<file path="src/rtl/sc_game_pkg.sv">
// rtl/sc_game_pkg.sv - game state encoding shared by the game timer and the row state machine
package sc_game_pkg;

    localparam int GAME_STATE_W = 2;

    typedef enum logic [GAME_STATE_W-1:0] {
        GAME_IDLE  = 2'd0,
        GAME_RUN   = 2'd1,
        GAME_PAUSE = 2'd2,
        GAME_END   = 2'd3
    } game_state_e;

endpackage

</file>
<file path="src/rtl/sc_gametimer_btnsync.sv">
// rtl/sc_gametimer_btnsync.sv - 2-FF synchronizer and falling-edge pulse for an active-low button
module sc_gametimer_btnsync (
    input  logic clk,
    input  logic rst_n,
    input  logic btn_n,
    output logic fall
);

    logic sync1;
    logic sync2;
    logic sync2_d;

    // Reset to 1 so a button released at reset never looks like a press.
    always_ff @(posedge clk or negedge rst_n) begin
        if (!rst_n) begin
            sync1   <= 1'b1;
            sync2   <= 1'b1;
            sync2_d <= 1'b1;
        end else begin
            sync1   <= btn_n;
            sync2   <= sync1;
            sync2_d <= sync2;
        end
    end

    assign fall = sync2_d & ~sync2;

endmodule

</file>
<file path="src/rtl/sc_gametimer.sv">
// rtl/sc_gametimer.sv - game run/stop FSM, tick prescaler and elapsed-time bus; pause via SC_GAMETIMER_PAUSE_EN
module sc_gametimer
    import sc_game_pkg::*;
#(
    parameter int TICK_DIV   = 25000000,
    parameter int TIME_WIDTH = 8,
    parameter int TIME_LIMIT = 60
) (
    input  logic                    SC_GAMETIMER_CLOCK_50,
    input  logic                    SC_GAMETIMER_RESET_InLow,
    input  logic                    SC_GAMETIMER_START_InLow,
    input  logic                    SC_GAMETIMER_CLEAR_InHigh,
`ifdef SC_GAMETIMER_PAUSE_EN
    input  logic                    SC_GAMETIMER_PAUSE_InLow,
`endif
    output logic [TIME_WIDTH-1:0]   SC_GAMETIMER_TIME_OutBUS,
    output logic                    SC_GAMETIMER_TICK_OutHigh,
    output logic [GAME_STATE_W-1:0] SC_GAMETIMER_STATE_OutBUS,
    output logic                    SC_GAMETIMER_DONE_OutHigh
);

    localparam int PRESC_W = (TICK_DIV > 1) ? $clog2(TICK_DIV) : 1;
    localparam logic [PRESC_W-1:0]    PRESC_LAST = PRESC_W'(TICK_DIV - 1);
    localparam logic [TIME_WIDTH-1:0] TIME_LAST  = TIME_WIDTH'(TIME_LIMIT - 1);

    logic clk;
    logic rst_n;
    assign clk   = SC_GAMETIMER_CLOCK_50;
    assign rst_n = SC_GAMETIMER_RESET_InLow;

    game_state_e           state_q;
    game_state_e           state_d;
    logic [PRESC_W-1:0]    presc_q;
    logic [TIME_WIDTH-1:0] time_q;
    logic                  tick_q;
    logic                  start_evt;
    logic                  terminal;

    sc_gametimer_btnsync u_start_sync (
        .clk   (clk),
        .rst_n (rst_n),
        .btn_n (SC_GAMETIMER_START_InLow),
        .fall  (start_evt)
    );

`ifdef SC_GAMETIMER_PAUSE_EN
    logic pause_evt;

    sc_gametimer_btnsync u_pause_sync (
        .clk   (clk),
        .rst_n (rst_n),
        .btn_n (SC_GAMETIMER_PAUSE_InLow),
        .fall  (pause_evt)
    );
`endif

    assign terminal = (presc_q == PRESC_LAST);

    always_ff @(posedge clk or negedge rst_n) begin
        if (!rst_n) begin
            state_q <= GAME_IDLE;
        end else begin
            state_q <= state_d;
        end
    end

    // The limit check wins over pause so the final tick always lands in END.
    always_comb begin
        state_d = state_q;
        if (SC_GAMETIMER_CLEAR_InHigh) begin
            state_d = GAME_IDLE;
        end else begin
            case (state_q)
                GAME_IDLE: if (start_evt) state_d = GAME_RUN;
                GAME_RUN: begin
                    if (terminal && (time_q == TIME_LAST)) begin
                        state_d = GAME_END;
`ifdef SC_GAMETIMER_PAUSE_EN
                    end else if (pause_evt) begin
                        state_d = GAME_PAUSE;
`endif
                    end
                end
`ifdef SC_GAMETIMER_PAUSE_EN
                GAME_PAUSE: if (pause_evt) state_d = GAME_RUN;
`endif
                GAME_END: if (start_evt) state_d = GAME_IDLE;
                default: state_d = GAME_IDLE;
            endcase
        end
    end

    always_comb begin
        SC_GAMETIMER_STATE_OutBUS = state_q;
        SC_GAMETIMER_DONE_OutHigh = (state_q == GAME_END);
    end

    // Prescaler only moves in RUN, so a pause keeps the partial tick intact.
    always_ff @(posedge clk or negedge rst_n) begin
        if (!rst_n) begin
            presc_q <= '0;
            time_q  <= '0;
            tick_q  <= 1'b0;
        end else if (SC_GAMETIMER_CLEAR_InHigh) begin
            presc_q <= '0;
            time_q  <= '0;
            tick_q  <= 1'b0;
        end else begin
            case (state_q)
                GAME_IDLE: begin
                    presc_q <= '0;
                    time_q  <= '0;
                    tick_q  <= 1'b0;
                end
                GAME_RUN: begin
                    if (terminal) begin
                        presc_q <= '0;
                        time_q  <= time_q + 1'b1;
                        tick_q  <= 1'b1;
                    end else begin
                        presc_q <= presc_q + 1'b1;
                        tick_q  <= 1'b0;
                    end
                end
                GAME_END: begin
                    tick_q <= 1'b0;
                    if (start_evt) time_q <= '0;
                end
                default: tick_q <= 1'b0;
            endcase
        end
    end

    assign SC_GAMETIMER_TIME_OutBUS  = time_q;
    assign SC_GAMETIMER_TICK_OutHigh = tick_q;

endmodule
</file>
<file path="config.mk">
export PLATFORM = ihp-sg13g2
export DESIGN_NAME = sc_gametimer
export DESIGN_NICKNAME = d
export VERILOG_FILES = /design/src/rtl/sc_game_pkg.sv /design/src/rtl/sc_gametimer_btnsync.sv /design/src/rtl/sc_gametimer.sv
export SDC_FILE = /design/constraint.sdc
export NUM_CORES = 1
export LEC_CHECK = 0
export BUFFER_PORTS_ARGS = -buffer_cell sg13g2_buf_2
export CAP_MARGIN = 15
export CORE_MARGIN = 22
export CORE_UTILIZATION = 55
export CTS_CLUSTER_DIAMETER = 120
export DETAILED_ROUTE_END_ITERATION = 10
export PLACE_DENSITY = 0.8
export SYNTH_ARGS = -nofsm -noshare
export SYNTH_HDL_FRONTEND = slang
export SYNTH_HIERARCHICAL = 1
export SYNTH_SLANG_ARGS = --single-unit
export TNS_END_PERCENT = 30
</file>
<file path="constraint.sdc">
create_clock -name SC_GAMETIMER_CLOCK_50 -period 2.04 [get_ports SC_GAMETIMER_CLOCK_50]
set_input_delay 0.102 -clock SC_GAMETIMER_CLOCK_50 [delete_from_list [all_inputs] [get_ports SC_GAMETIMER_CLOCK_50]]
set_output_delay 0.102 -clock SC_GAMETIMER_CLOCK_50 [all_outputs]
set_load 0.02 [all_outputs]
</file>
======== Yosys cells after proc, flatten, opt, wreduce, memory -nomap -nowiden ========
Index checks and enable logic that the tools add are counted.
Widths: inputs -> output; s select.
operators by class
  add/subtract/negate cells ............... 2
  multipliers ............................. 0
  div/mod/pow operators ................... 0
  $lt $le $gt $ge ......................... 0
  equality and inequality tests ........... 8
  shift operators ......................... 0
  mux-type cells .......................... 15
  bitwise logic cells ..................... 2
  reduce and logical (&&, ||, !) cells .... 6
operators by type and width
  kind                   count
  $mux 25                2
  $pmux 25 s2            1
  $add 25x1->25 const B  1
  $eq 25x25->1 const B   1
  $mux 8                 3
  $pmux 8 s3             1
  $ne 3x3->1 const B     3
  $add 8x1->8 const B    1
  $eq 8x6->1 const B     1
  $mux 2                 4
  $pmux 2 s3             1
  $reduce_and 3->1       2
  $reduce_bool 4->1      1
  $mux 1                 3
  $ne 3x2->1 const B     1
  $reduce_bool 3->1      1
  $eq 2x1->1 const B     1
  $eq 2x2->1 const B     1
  $logic_not 2->1        1
  $and 1x1->1            1
  $logic_and 1x1->1      1
  $not 1->1              1
word-level totals
  bits in registers ....................... 39
  latch bits .............................. 0
  bits in writable memories ............... 0
  memory bits (read-only) ................. 0
  bits of input ports ..................... 4
  output and inout bits ................... 12
  logic and storage cells ................. 40
  memories ................................ 0

======== Logic depth before layout (Yosys ltp) ========
Gate-level depths: netlist (run 1).
  word-level depth ........................ 5
  gate-level depth with buffers ........... 8

======== By module ========
Netlist (run 1), hierarchy kept.
modules (own cells, without submodules)
  module                instances  cells an instance  area an instance (sq um)  seq. area each (sq um)
  sc_gametimer          1          273                4052.9                    1763.6
  sc_gametimer_btnsync  1          5                  165.1                     147.0

======== Worst setup path before layout (run 1) ========
No wires, ideal clock.
  kind .................................... register to register
  start point ............................. register presc_q[7]
  end point ............................... register presc_q[24]
  arrival time ............................ 1107 ps
  data required time ...................... 1913 ps
  slack ................................... 806 ps
  stages on the path, launching flop included .. 6
  path buffers ............................ 0
  clock period less this slack ............ 1234 ps
  cell sequence ........................... dfrbpq_1 > nand4_1 > or3_2 > or4_1 > or3_1 > a22oi_1
on the way
  cells in the longest elaborated chain, start to end .. 4
  elaborated cells between the ends (all ways) .. 5
  those cells by class .................... 1 x add/sub; 1 x eq/ne; 3 x mux
ends and longest elaborated chain
  what                                           RTL line                                 text
  from (decl)                                    sc_gametimer.sv:33                       logic [PRESC_W-1:0] presc_q;
  from (signal assigned)                         sc_gametimer.sv:121                      presc_q <= presc_q + 1'b1;
  $add 25x1->25 or $eq 25x25->1 (tied branches)  sc_gametimer.sv:121, sc_gametimer.sv:57
  $mux 25 *                                      sc_gametimer.sv:116                      if (terminal) begin
  $pmux 25 s2 *                                  sc_gametimer.sv:109                      case (state_q)
  $mux 25 *                                      sc_gametimer.sv:104                      end else if (SC_GAMETIMER_CLEAR_InHigh) begin
Every way passes the cells marked *; elsewhere a longest branch is shown, timed or not.
A chain may end at the register's enable or synchronous reset.

======== Worst setup path in the final report (run 1) ========
  start point ............................. register presc_q[12]
  end point ............................... register presc_q[12]
The elaborated chain is that of the path after synthesis.

==> results of run 1 <==
-- layout by cell type, fill, tap and decap left out, types with 4 or more instances in the layout --
cell type / count
buf_4: 9
or3_1: 6
dfrbpq_1: 39
and4_1: 5
nand2_1: 23
nand2b_1: 4
inv_1: 15
a21o_1: 8
nor3_1: 5
a21oi_1: 15
buf_1: 20
nand3_1: 23
o21ai_1: 17
nand4_1: 19
buf_2: 16
a22oi_1: 13
or4_1: 8
and3_1: 7
nor4_1: 6
or2_1: 4
nor2b_1: 6
nor2_1: 23
and2_1: 8
-- layout make-up --
| cell class | instances | share of cell area |
|---|---|---|
| Timing Repair Buffer | 37 | 0.0673 |
| Inverter | 14 | 0.0167 |
| Clock inverter | 1 | 0.00120 |
| Sequential cell | 39 | 0.420 |
| Clock buffer | 9 | 0.0287 |
| Multi-Input combinational cell | 211 | 0.467 |
-- state kept, by name, indices dropped and copies added, names as in the netlist --
signal                     count
SC_GAMETIMER_STATE_OutBUS      2
SC_GAMETIMER_TICK_OutHigh      1
SC_GAMETIMER_TIME_OutBUS       8
u_start_sync/sync2_d           1
u_start_sync/sync1             1
presc_q                       25
u_start_sync/sync2             1
-- power groups by stage --
stage | combinational (uW) | sequential (uW) | clock (uW)
6_report | 39.9 | 1040 | 324
5_1_grt | 44.0 | 1040 | 363
4_1_cts | 39.8 | 1040 | 336
3_5_place_dp | 38.7 | 1050 | 0
3_3_place_gp | 38.3 | 1050 | 0
2_1_floorplan | 18.9 | 1050 | 0
-- metrics by stage --
step | hold WS (ns) | std cells | power (uW)
3_5_place_dp | 0.186 | 300 | 1090
5_1_grt | 0.0880 | 311 | 1440
2_1_floorplan | 0.153 | 278 | 1070
4_1_cts | 0.0962 | 311 | 1410
6_report | 0.105 | 311 | 1400
3_3_place_gp | 0.192 | 300 | 1090
-- worst max-delay path, delay by kind of cell, from the launching register on --
| kind | cells | cell delay, ns |
|---|---|---|
| buf+inv | 1 | 0.21 |
| simple gates | 5 | 0.96 |
| flops | 1 | 0.23 |
-- repair_timing --
action / 4_1_cts / 5_1_grt
resized for setup: 0 / 0
endpoints found under the hold margin: 1 / 0
hold buffers: 1 / 0
-- path summary, 6_finish.rpt --
path | startpoint | cells after the start | end
max | presc_q[12] | 6 | presc_q[12]
min | SC_GAMETIMER_RESET_InLow | 1 | presc_q[2]
max reg2reg | presc_q[12] | 6 | presc_q[12]
min reg2reg | u_start_sync/sync2 | 0 | u_start_sync/sync2_d
max in group asynchronous | SC_GAMETIMER_RESET_InLow | 3 | presc_q[11]
min in group SC_GAMETIMER_CLOCK_50 | SC_GAMETIMER_CLEAR_InHigh | 3 | SC_GAMETIMER_STATE_OutBUS[1]
-- cells by family (layout without fill, tap and decap cells) --
group                  after synthesis  count (layout)  synth area share
AND/OR/NAND/NOR                    156             156             0.369
AO/OA/AOI/OAI                       53              53             0.126
flip-flops                          39              39             0.453
buffers and inverters               28              61            0.0434
multiplexers                         2               2           0.00860
-- metal layers --
metal | up-vias | part of all wire
Metal1 | 1114 | -
Metal5 | - | 0
Metal2 | 982 | 0.51
Metal3 | 70 | 0.44
Metal4 | 0 | 0.048
==> metrics.txt, run 1 <==
first drt pass iteration count=5; Cell Chain, Critical Path=and4_1 > nand4_1 > nor3_2 > buf_1 > or4_1 > nand3_1; status=finished clean; Metal2 GRT Util=0.164; Seq. cell area=1910 sq um; Final min period=1.53 ns; Post-Route Setup TNS=0 ns; n_taps=0; FP Rows=22; area of the multi-input gates=2120 sq um; Net Sw Frac=0.136; synthesized net count=282; Worst VDD drop=0.00564 V; pre-CTS setup slack=0.548 ns; Max Freq=0.654 GHz; routed length on Metal4=349 um; period utilisation layout=0.749; NetSw=191 uW; Comb power frac=0.028; fillers=396; WL/cell=23.5 um; share of post-route cells with drive strength above 1=0.0997; Hold Fails Final Rpt=0; Final nets=316; Metal4 Track Usage GR=0; top_reg_cell synth=dfrbpq_1; setup violators final=0; Seq pwr share=0.740; Final Max Slew Viols=0; number of setup buffers added after CTS=0; hpwl dp=5560 um; Metal3 wire len=3200 um; setup slack after layout=0.512 ns; worst reg-to-reg setup slack=0.51 ns; Root Driver=buf_4; # diodes=0; Clock Skew=0.00477 ns; Crit Path Max Fanout=8; die area=17,300 sq um; GPL Wtd Cong=0.491; Routed Antenna Nets=0; global-route total usage across every layer=0.0616; Via density=6.96; Clock Tree Buf Depth=2; Core ar.=7260 sq um; DRC=0; wire length on Metal2=3750 um; CP endpoint kind=flop; grt Metal3 use=0.0915; CP arrival=1.63 ns; synth warn=4; post-synthesis sequential area ratio=0.453; final instance area=4550 sq um; # H-tree levels=3; worst endpoint required time=2.14 ns; slew margin rel.=0.814; grt ovf=0; synthesized cell area=4220 sq um; Syn Area/Cell=15.2 sq um; Netlist cell types=28; Hold Path Class=in -> async; dominant cells by area after synthesis=dfrbpq_1 45%, nand3_1 4.9%, nand4_1 4.9%; most frequent cell after synthesis=dfrbpq_1; Synth Register Bits=39; IO Port Bufs=15; area post-placement=4400 sq um; worst skew pair latency=0.23 ns; I/O pin total=16; Reg clk slew, reported paths=0.04 ns; CP Class=reg -> reg; Clock power frac=0.231; max-fanout violation count=0; Largest stage delay, worst path=0.27 ns; vias in the first global route=2,060; unrepaired setup endpoints after global routing=false; post-synthesis cell count=278; initial antenna violation count=0; internal power=1210 uW; die span in y=132 um; Post-synth top cells=39 x dfrbpq_1, 23 x nand2_1, 23 x nand3_1, 23 x nor2_1, 19 x nand4_1; Least-Margin Pin Slew=0.467 ns; CP Launch Type=flop; cell taking the most area after synthesis=dfrbpq_1; Horiz. Die Dim=132 um; busiest grt layer=Metal2; clk sinks=39; Syn-to-layout area delta=7.96%; global-route wire length before repair=12,200 um; drt first-iter violations=141; Synth top area share=0.453; CTS tree=done; Final Util=0.627; Cell Pwr Density=308 nW/um^2; slowest stage cell, crit path=nor3_2; Total Routed Length=7310 um; P_leak=0.184 uW; Via Count=2,166; largest net degree at the start of global routing=9; CTS buffer count=9; Max-cap violations=0; Initial Util=0.581
(Power assumes the default switching activity.)
==> inputs of run 2 (changes only) <==
==> constraint.sdc (replaced) <==
create_clock -name SC_GAMETIMER_CLOCK_50 -period 1.55 [get_ports SC_GAMETIMER_CLOCK_50]
set_input_delay 0.0775 -clock SC_GAMETIMER_CLOCK_50 [delete_from_list [all_inputs] [get_ports SC_GAMETIMER_CLOCK_50]]
set_output_delay 0.0775 -clock SC_GAMETIMER_CLOCK_50 [all_outputs]
set_load 0.02 [all_outputs]
==> run 2 against run 1 <==
- sequential share of layout area decreased by 0.84 points
- total power increased by 33%
- fmax increased by 8.9%
- core utilization increased by 1.3 points
- global-route usage increased by 0.39 points
- hold slack got worse by 0.032 ns
- critical path depth unchanged
- first-iteration DRC count increased by 39%
- count of clock-buffer cells in the layout unchanged
- flip-flop and latch count unchanged
- setup slack got worse by 0.37 ns
==> metrics.txt, run 2 (synthesis results as in run 1) <==
status=finished clean (unchanged); DRC=0 (unchanged); Clock Skew=0.00772 ns (was 0.00477 ns); Cell Pwr Density=402 nW/um^2 (was 308 nW/um^2); Cell Chain, Critical Path=and4_1 > nand4_1 > buf_1 > or4_1 > or3_1 > a22oi_1 (was and4_1 > nand4_1 > nor3_2 > buf_1 > or4_1 > nand3_1); IO Port Bufs=15 (unchanged); Final min period=1.40 ns (was 1.53 ns); Via density=6.93 (was 6.96); setup slack after layout=0.146 ns (was 0.512 ns); routed length on Metal4=432 um (was 349 um); Metal3 wire len=3450 um (was 3200 um); Max Freq=0.712 GHz (was 0.654 GHz); # diodes=0 (unchanged); Total Routed Length=8080 um (was 7310 um); Final nets=328 (was 316); Final Max Slew Viols=0 (unchanged); commonest cells after routing, fill and taps aside=39 x dfrbpq_1, 29 x buf_1, 23 x nand2_1, 23 x nor2_1, 23 x nand3_1 (was 39 x dfrbpq_1, 23 x nand2_1, 23 x nor2_1, 23 x nand3_1, 20 x buf_1); Worst VDD drop=0.00336 V (was 0.00564 V); CP arrival=1.50 ns (was 1.63 ns); WL/cell=25.0 um (was 23.5 um); n_taps=0 (unchanged); die area=17,300 sq um (unchanged); Most flops, register=presc_q (unchanged); # H-tree levels=3 (unchanged); I/O pin total=16 (unchanged); setup violators final=0 (unchanged); global-route wire length before repair=13,100 um (was 12,200 um); Horiz. Die Dim=132 um (unchanged); Largest register FFs=25 (unchanged); most common cell after layout, fill and taps aside=dfrbpq_1 (unchanged); hpwl dp=5930 um (was 5560 um); slew margin rel.=0.847 (was 0.814); initial antenna violation count=0 (unchanged); Crit Path Max Fanout=6 (was 8); largest net degree at the start of global routing=9 (unchanged); Max-cap violations=0 (unchanged); Post-Route Setup TNS=0 ns (unchanged); CTS tree=done (unchanged); CTS resizes=0 (unchanged); period utilisation layout=0.906 (was 0.749); die span in y=132 um (unchanged); Largest stage delay, worst path=0.23 ns (was 0.27 ns); Core ar.=7260 sq um (unchanged); Initial Util=0.581 (unchanged); Reg clk slew, reported paths=0.04 ns (about the same); CP endpoint kind=flop (unchanged); GPL Wtd Cong=0.500 (was 0.491); unrepaired setup endpoints after global routing=false (unchanged); Root Driver=buf_4 (unchanged); worst skew pair latency=0.23 ns (about the same); FP Rows=22 (unchanged); share of post-route cells with drive strength above 1=0.105 (was 0.0997); Via Count=2,238 (was 2,166); CP Class=reg -> reg (unchanged); drt first-iter violations=196 (was 141); wire length on Metal2=4200 um (was 3750 um); Routed Antenna Nets=0 (unchanged); first drt pass iteration count=4 (was 5); slowest stage cell, crit path=dfrbpq_1 (was nor3_2); Least-Margin Pin Slew=0.383 ns (was 0.467 ns); clk sinks=39 (unchanged); Clock Tree Buf Depth=2 (unchanged); total power=1870 uW (was 1400 uW); vias in the first global route=2,187 (was 2,060); pre-CTS setup slack=0.102 ns (was 0.548 ns); global-route total usage across every layer=0.0654 (was 0.0616); fillers=409 (was 396); CTS buffer count=9 (unchanged); max-fanout violation count=0 (unchanged); Hold Fails Final Rpt=0 (unchanged); Hold Path Class=in -> reg (was in -> async); Syn-to-layout area delta=10.2% (was 7.96%); CP Launch Type=flop (unchanged); worst endpoint required time=1.65 ns (was 2.14 ns); grt ovf=0 (unchanged); P_leak=0.176 uW (was 0.184 uW)
[run 2: metal layers]
metal   part of all wire  GRT usage
Metal2              0.52      0.168
Metal3              0.43     0.0974
Metal4             0.053    0.00591
Metal5                 0          0
[run 2: through the flow]
stage	hold slack [ns]	area, sq um	std cells	util
floorplan	0.128	4220	278	-
global placement	0.188	4460	308	0.614
detailed placement	0.188	4460	308	0.614
CTS	0.0657	4620	319	0.635
global route	0.0610	4650	323	0.640
finish	0.0733	4650	323	0.640
[run 2: worst paths after layout]
check                                          start                           end  slack [ns]  cells after the start
setup / recovery                         presc_q[12]                   presc_q[24]        0.15                      6
hold / removal             SC_GAMETIMER_CLEAR_InHigh  SC_GAMETIMER_STATE_OutBUS[1]        0.07                      3
setup reg to reg                         presc_q[12]                   presc_q[24]        0.15                      6
hold reg to reg                   u_start_sync/sync1            u_start_sync/sync2        0.20                      0
max in group asynchronous   SC_GAMETIMER_RESET_InLow                   presc_q[11]        1.07                      3
min in group asynchronous   SC_GAMETIMER_RESET_InLow                    presc_q[1]        0.08                      1
[run 2: where the power goes]
part / total (uW) / switching [uW] / internal (uW)
Sequential: 1360 / 2.59 / 1360
Clock: 447 / 232 / 215
Combinational: 55.9 / 37.7 / 18.2
[run 2: what timing repair did]
item,CTS,global route
endpoints found under the setup margin,0,8
hold endpoints to repair,1,0
setup buffers,0,4
hold buffers,1,0
[run 2: area by class of cell]
type | instances | area, sq um | share of cell area
Clock buffer | 9 | 131 | 0.0281
Clock inverter | 1 | 5.44 | 0.00117
Inverter | 14 | 76.2 | 0.0164
Multi-Input combinational cell | 211 | 2120 | 0.457
Sequential cell | 39 | 1910 | 0.411
Timing Repair Buffer | 49 | 399 | 0.0859
[run 2: worst max-delay path, delay by kind of cell (launching register included)]
kind,cells,cell delay [ns]
compound gates,1,0.09
buf+inv,1,0.12
flops,1,0.23
simple gates,4,0.82
==> inputs of run 3 (changes only) <==
--- a/config.mk
+++ b/config.mk
@@ -7,6 +7,7 @@
 export LEC_CHECK = 0
 export BUFFER_PORTS_ARGS = -buffer_cell sg13g2_buf_2
 export CAP_MARGIN = 15
+export CORE_ASPECT_RATIO = 1.75
 export CORE_MARGIN = 22
 export CORE_UTILIZATION = 55
 export CTS_CLUSTER_DIAMETER = 120
==> run 3 against run 2 <==
- clock skew shrank 0.00070 ns
- total power shrank 0.73%
- routed wire length decreased by 0.19%
- critical path depth shrank 1
- clock power fell by 3%
- core utilization down 2.0 points
- global-route usage is 0.15 points higher
- sequential share of layout area grew 0.24 points
- combinational power is 3% lower
- hold slack worse by 0.024 ns
- critical endpoint is now presc_q[16]
==> metrics.txt, run 3 (synthesis results as in run 1) <==
Core ar.=7460 sq um (was 7260 sq um); CP endpoint kind=flop (unchanged); P_leak=0.190 uW (was 0.176 uW); die area=17,600 sq um (was 17,300 sq um); hpwl dp=5980 um (was 5930 um); Largest stage delay, worst path=0.34 ns (was 0.23 ns); vias in the first global route=2,136 (was 2,187); crit-path leading delay family=simple AND/OR/NAND/NOR gates (unchanged); CP Launch Type=flop (unchanged); wire length on Metal2=4580 um (was 4200 um); Horiz. Die Dim=110 um (was 132 um); CTS tree=done (unchanged); I/O pin total=16 (unchanged); setup violators final=0 (unchanged); CTS buffer count=9 (unchanged); Final Util=0.619 (was 0.640); FP Rows=30 (was 22); share of post-route cells with drive strength above 1=0.0969 (was 0.105); largest net degree at the start of global routing=9 (unchanged); Post-Route Setup TNS=0 ns (unchanged); global-route total usage across every layer=0.0669 (was 0.0654); Final Max Slew Viols=0 (unchanged); first drt pass iteration count=4 (unchanged); slew margin rel.=0.853 (was 0.847); Routed Antenna Nets=0 (unchanged); die span in y=160 um (was 132 um); Max-cap violations=0 (unchanged); Crit Path Max Fanout=7 (was 6); period utilisation layout=0.923 (was 0.906); uppermost routed layer=Metal5 (was Metal4); Worst VDD drop=0.00699 V (was 0.00336 V); Most flops, register=presc_q (unchanged); most common cell after layout, fill and taps aside=dfrbpq_1 (unchanged); Total Routed Length=8060 um (was 8080 um); drt first-iter violations=185 (was 196); Largest register FFs=25 (unchanged); # H-tree levels=3 (unchanged); CP arrival=1.52 ns (was 1.50 ns); initial antenna violation count=0 (unchanged); unrepaired setup endpoints after global routing=false (unchanged); Syn-to-layout area delta=9.51% (was 10.2%); Cell Pwr Density=401 nW/um^2 (was 402 nW/um^2); CTS resizes=0 (unchanged); Initial Util=0.566 (was 0.581); WP buf/inv=0 (was 1); worst skew pair latency=0.23 ns (about the same); Clock Skew=0.00703 ns (was 0.00772 ns); Clock Tree Buf Depth=2 (unchanged); DRC=0 (unchanged); Final min period=1.43 ns (was 1.40 ns); clk sinks=39 (unchanged); max-fanout violation count=0 (unchanged); status=finished clean (unchanged); IO Port Bufs=15 (unchanged); slowest stage cell, crit path=nor4_2 (was dfrbpq_1); Least-Margin Pin Slew=0.370 ns (was 0.383 ns); # diodes=0 (unchanged); GPL Wtd Cong=0.473 (was 0.500); n_taps=0 (unchanged); setup slack after layout=0.120 ns (was 0.146 ns); Max Freq=0.699 GHz (was 0.712 GHz); Root Driver=buf_4 (unchanged); Hold Fails Final Rpt=0 (unchanged); Final nets=325 (was 328); WL/cell=25.2 um (was 25.0 um); Metal3 wire len=2950 um (was 3450 um); grt ovf=0 (unchanged); CP Class=reg -> reg (unchanged); Reg clk slew, reported paths=0.04 ns (about the same); global-route wire length before repair=13,200 um (was 13,100 um); commonest cells after routing, fill and taps aside=39 x dfrbpq_1, 29 x buf_1, 23 x nand2_1, 23 x nor2_1, 23 x nand3_1 (unchanged); pre-CTS setup slack=0.120 ns (was 0.102 ns); Cell Chain, Critical Path=nand4_1 > nor4_2 > nand3_1 > or3_1 > a22oi_1 (was and4_1 > nand4_1 > buf_1 > or4_1 > or3_1 > a22oi_1); Via density=7.02 (was 6.93); routed length on Metal4=525 um (was 432 um); worst endpoint required time=1.64 ns (was 1.65 ns); Hold Path Class=in -> async (was in -> reg); total power=1850 uW (was 1870 uW); Via Count=2,246 (was 2,238)
## run 3: cell types whose count changed in the layout (fill, tap and decap cells not counted), sizes merged
cell / previous run / this run
buf: 57 / 54
## run 3: routing by layer
metal | vias to the layer above | GRT usage
Metal1 | 1135 | -
Metal2 | 1013 | 0.198
Metal3 | 96 | 0.0844
Metal4 | 2 | 0.000545
Metal5 | - | 0
## run 3: what timing repair did
action	4_1_cts	5_1_grt
endpoints found under the setup margin	0	4
hold buffers	1	0
setup buffers	0	1
hold endpoints to repair	1	0
## run 3: final timing paths
kind / from / to / cells after the start / slack, ns
setup reg to reg: presc_q[7] / presc_q[16] / 5 / 0.12
setup / recovery: presc_q[7] / presc_q[16] / 5 / 0.12
hold reg to reg: u_start_sync/sync1 / u_start_sync/sync2 / 0 / 0.20
hold / removal: SC_GAMETIMER_RESET_InLow / presc_q[24] / 1 / 0.05
min in group SC_GAMETIMER_CLOCK_50: SC_GAMETIMER_CLEAR_InHigh / SC_GAMETIMER_STATE_OutBUS[1] / 3 / 0.07
max in group asynchronous: SC_GAMETIMER_RESET_InLow / u_start_sync/sync2_d / 3 / 1.02
## run 3: report_power, final
group	switching, uW	total (uW)	internal [uW]
logic	36.4	54.2	17.8
registers	2.67	1360	1360
clock network	220	434	214
## run 3: area by class of cell
type                       count  area, sq um
fill                         422         2840
clock buffer                   9          131
timing repair buffer          46          372
multi-input combinational    211         2120
clock inverter                 1         5.44
inverter                      14         76.2
sequential                    39         1910
## run 3: metrics by stage
stage,std cells,cell area (sq um),hold WS [ns]
after floorplan,278,4220,0.128
after global placement,308,4460,0.185
after detailed placement,308,4460,0.184
after CTS,319,4610,0.0477
after global routing,320,4620,0.0465
final,320,4620,0.0494
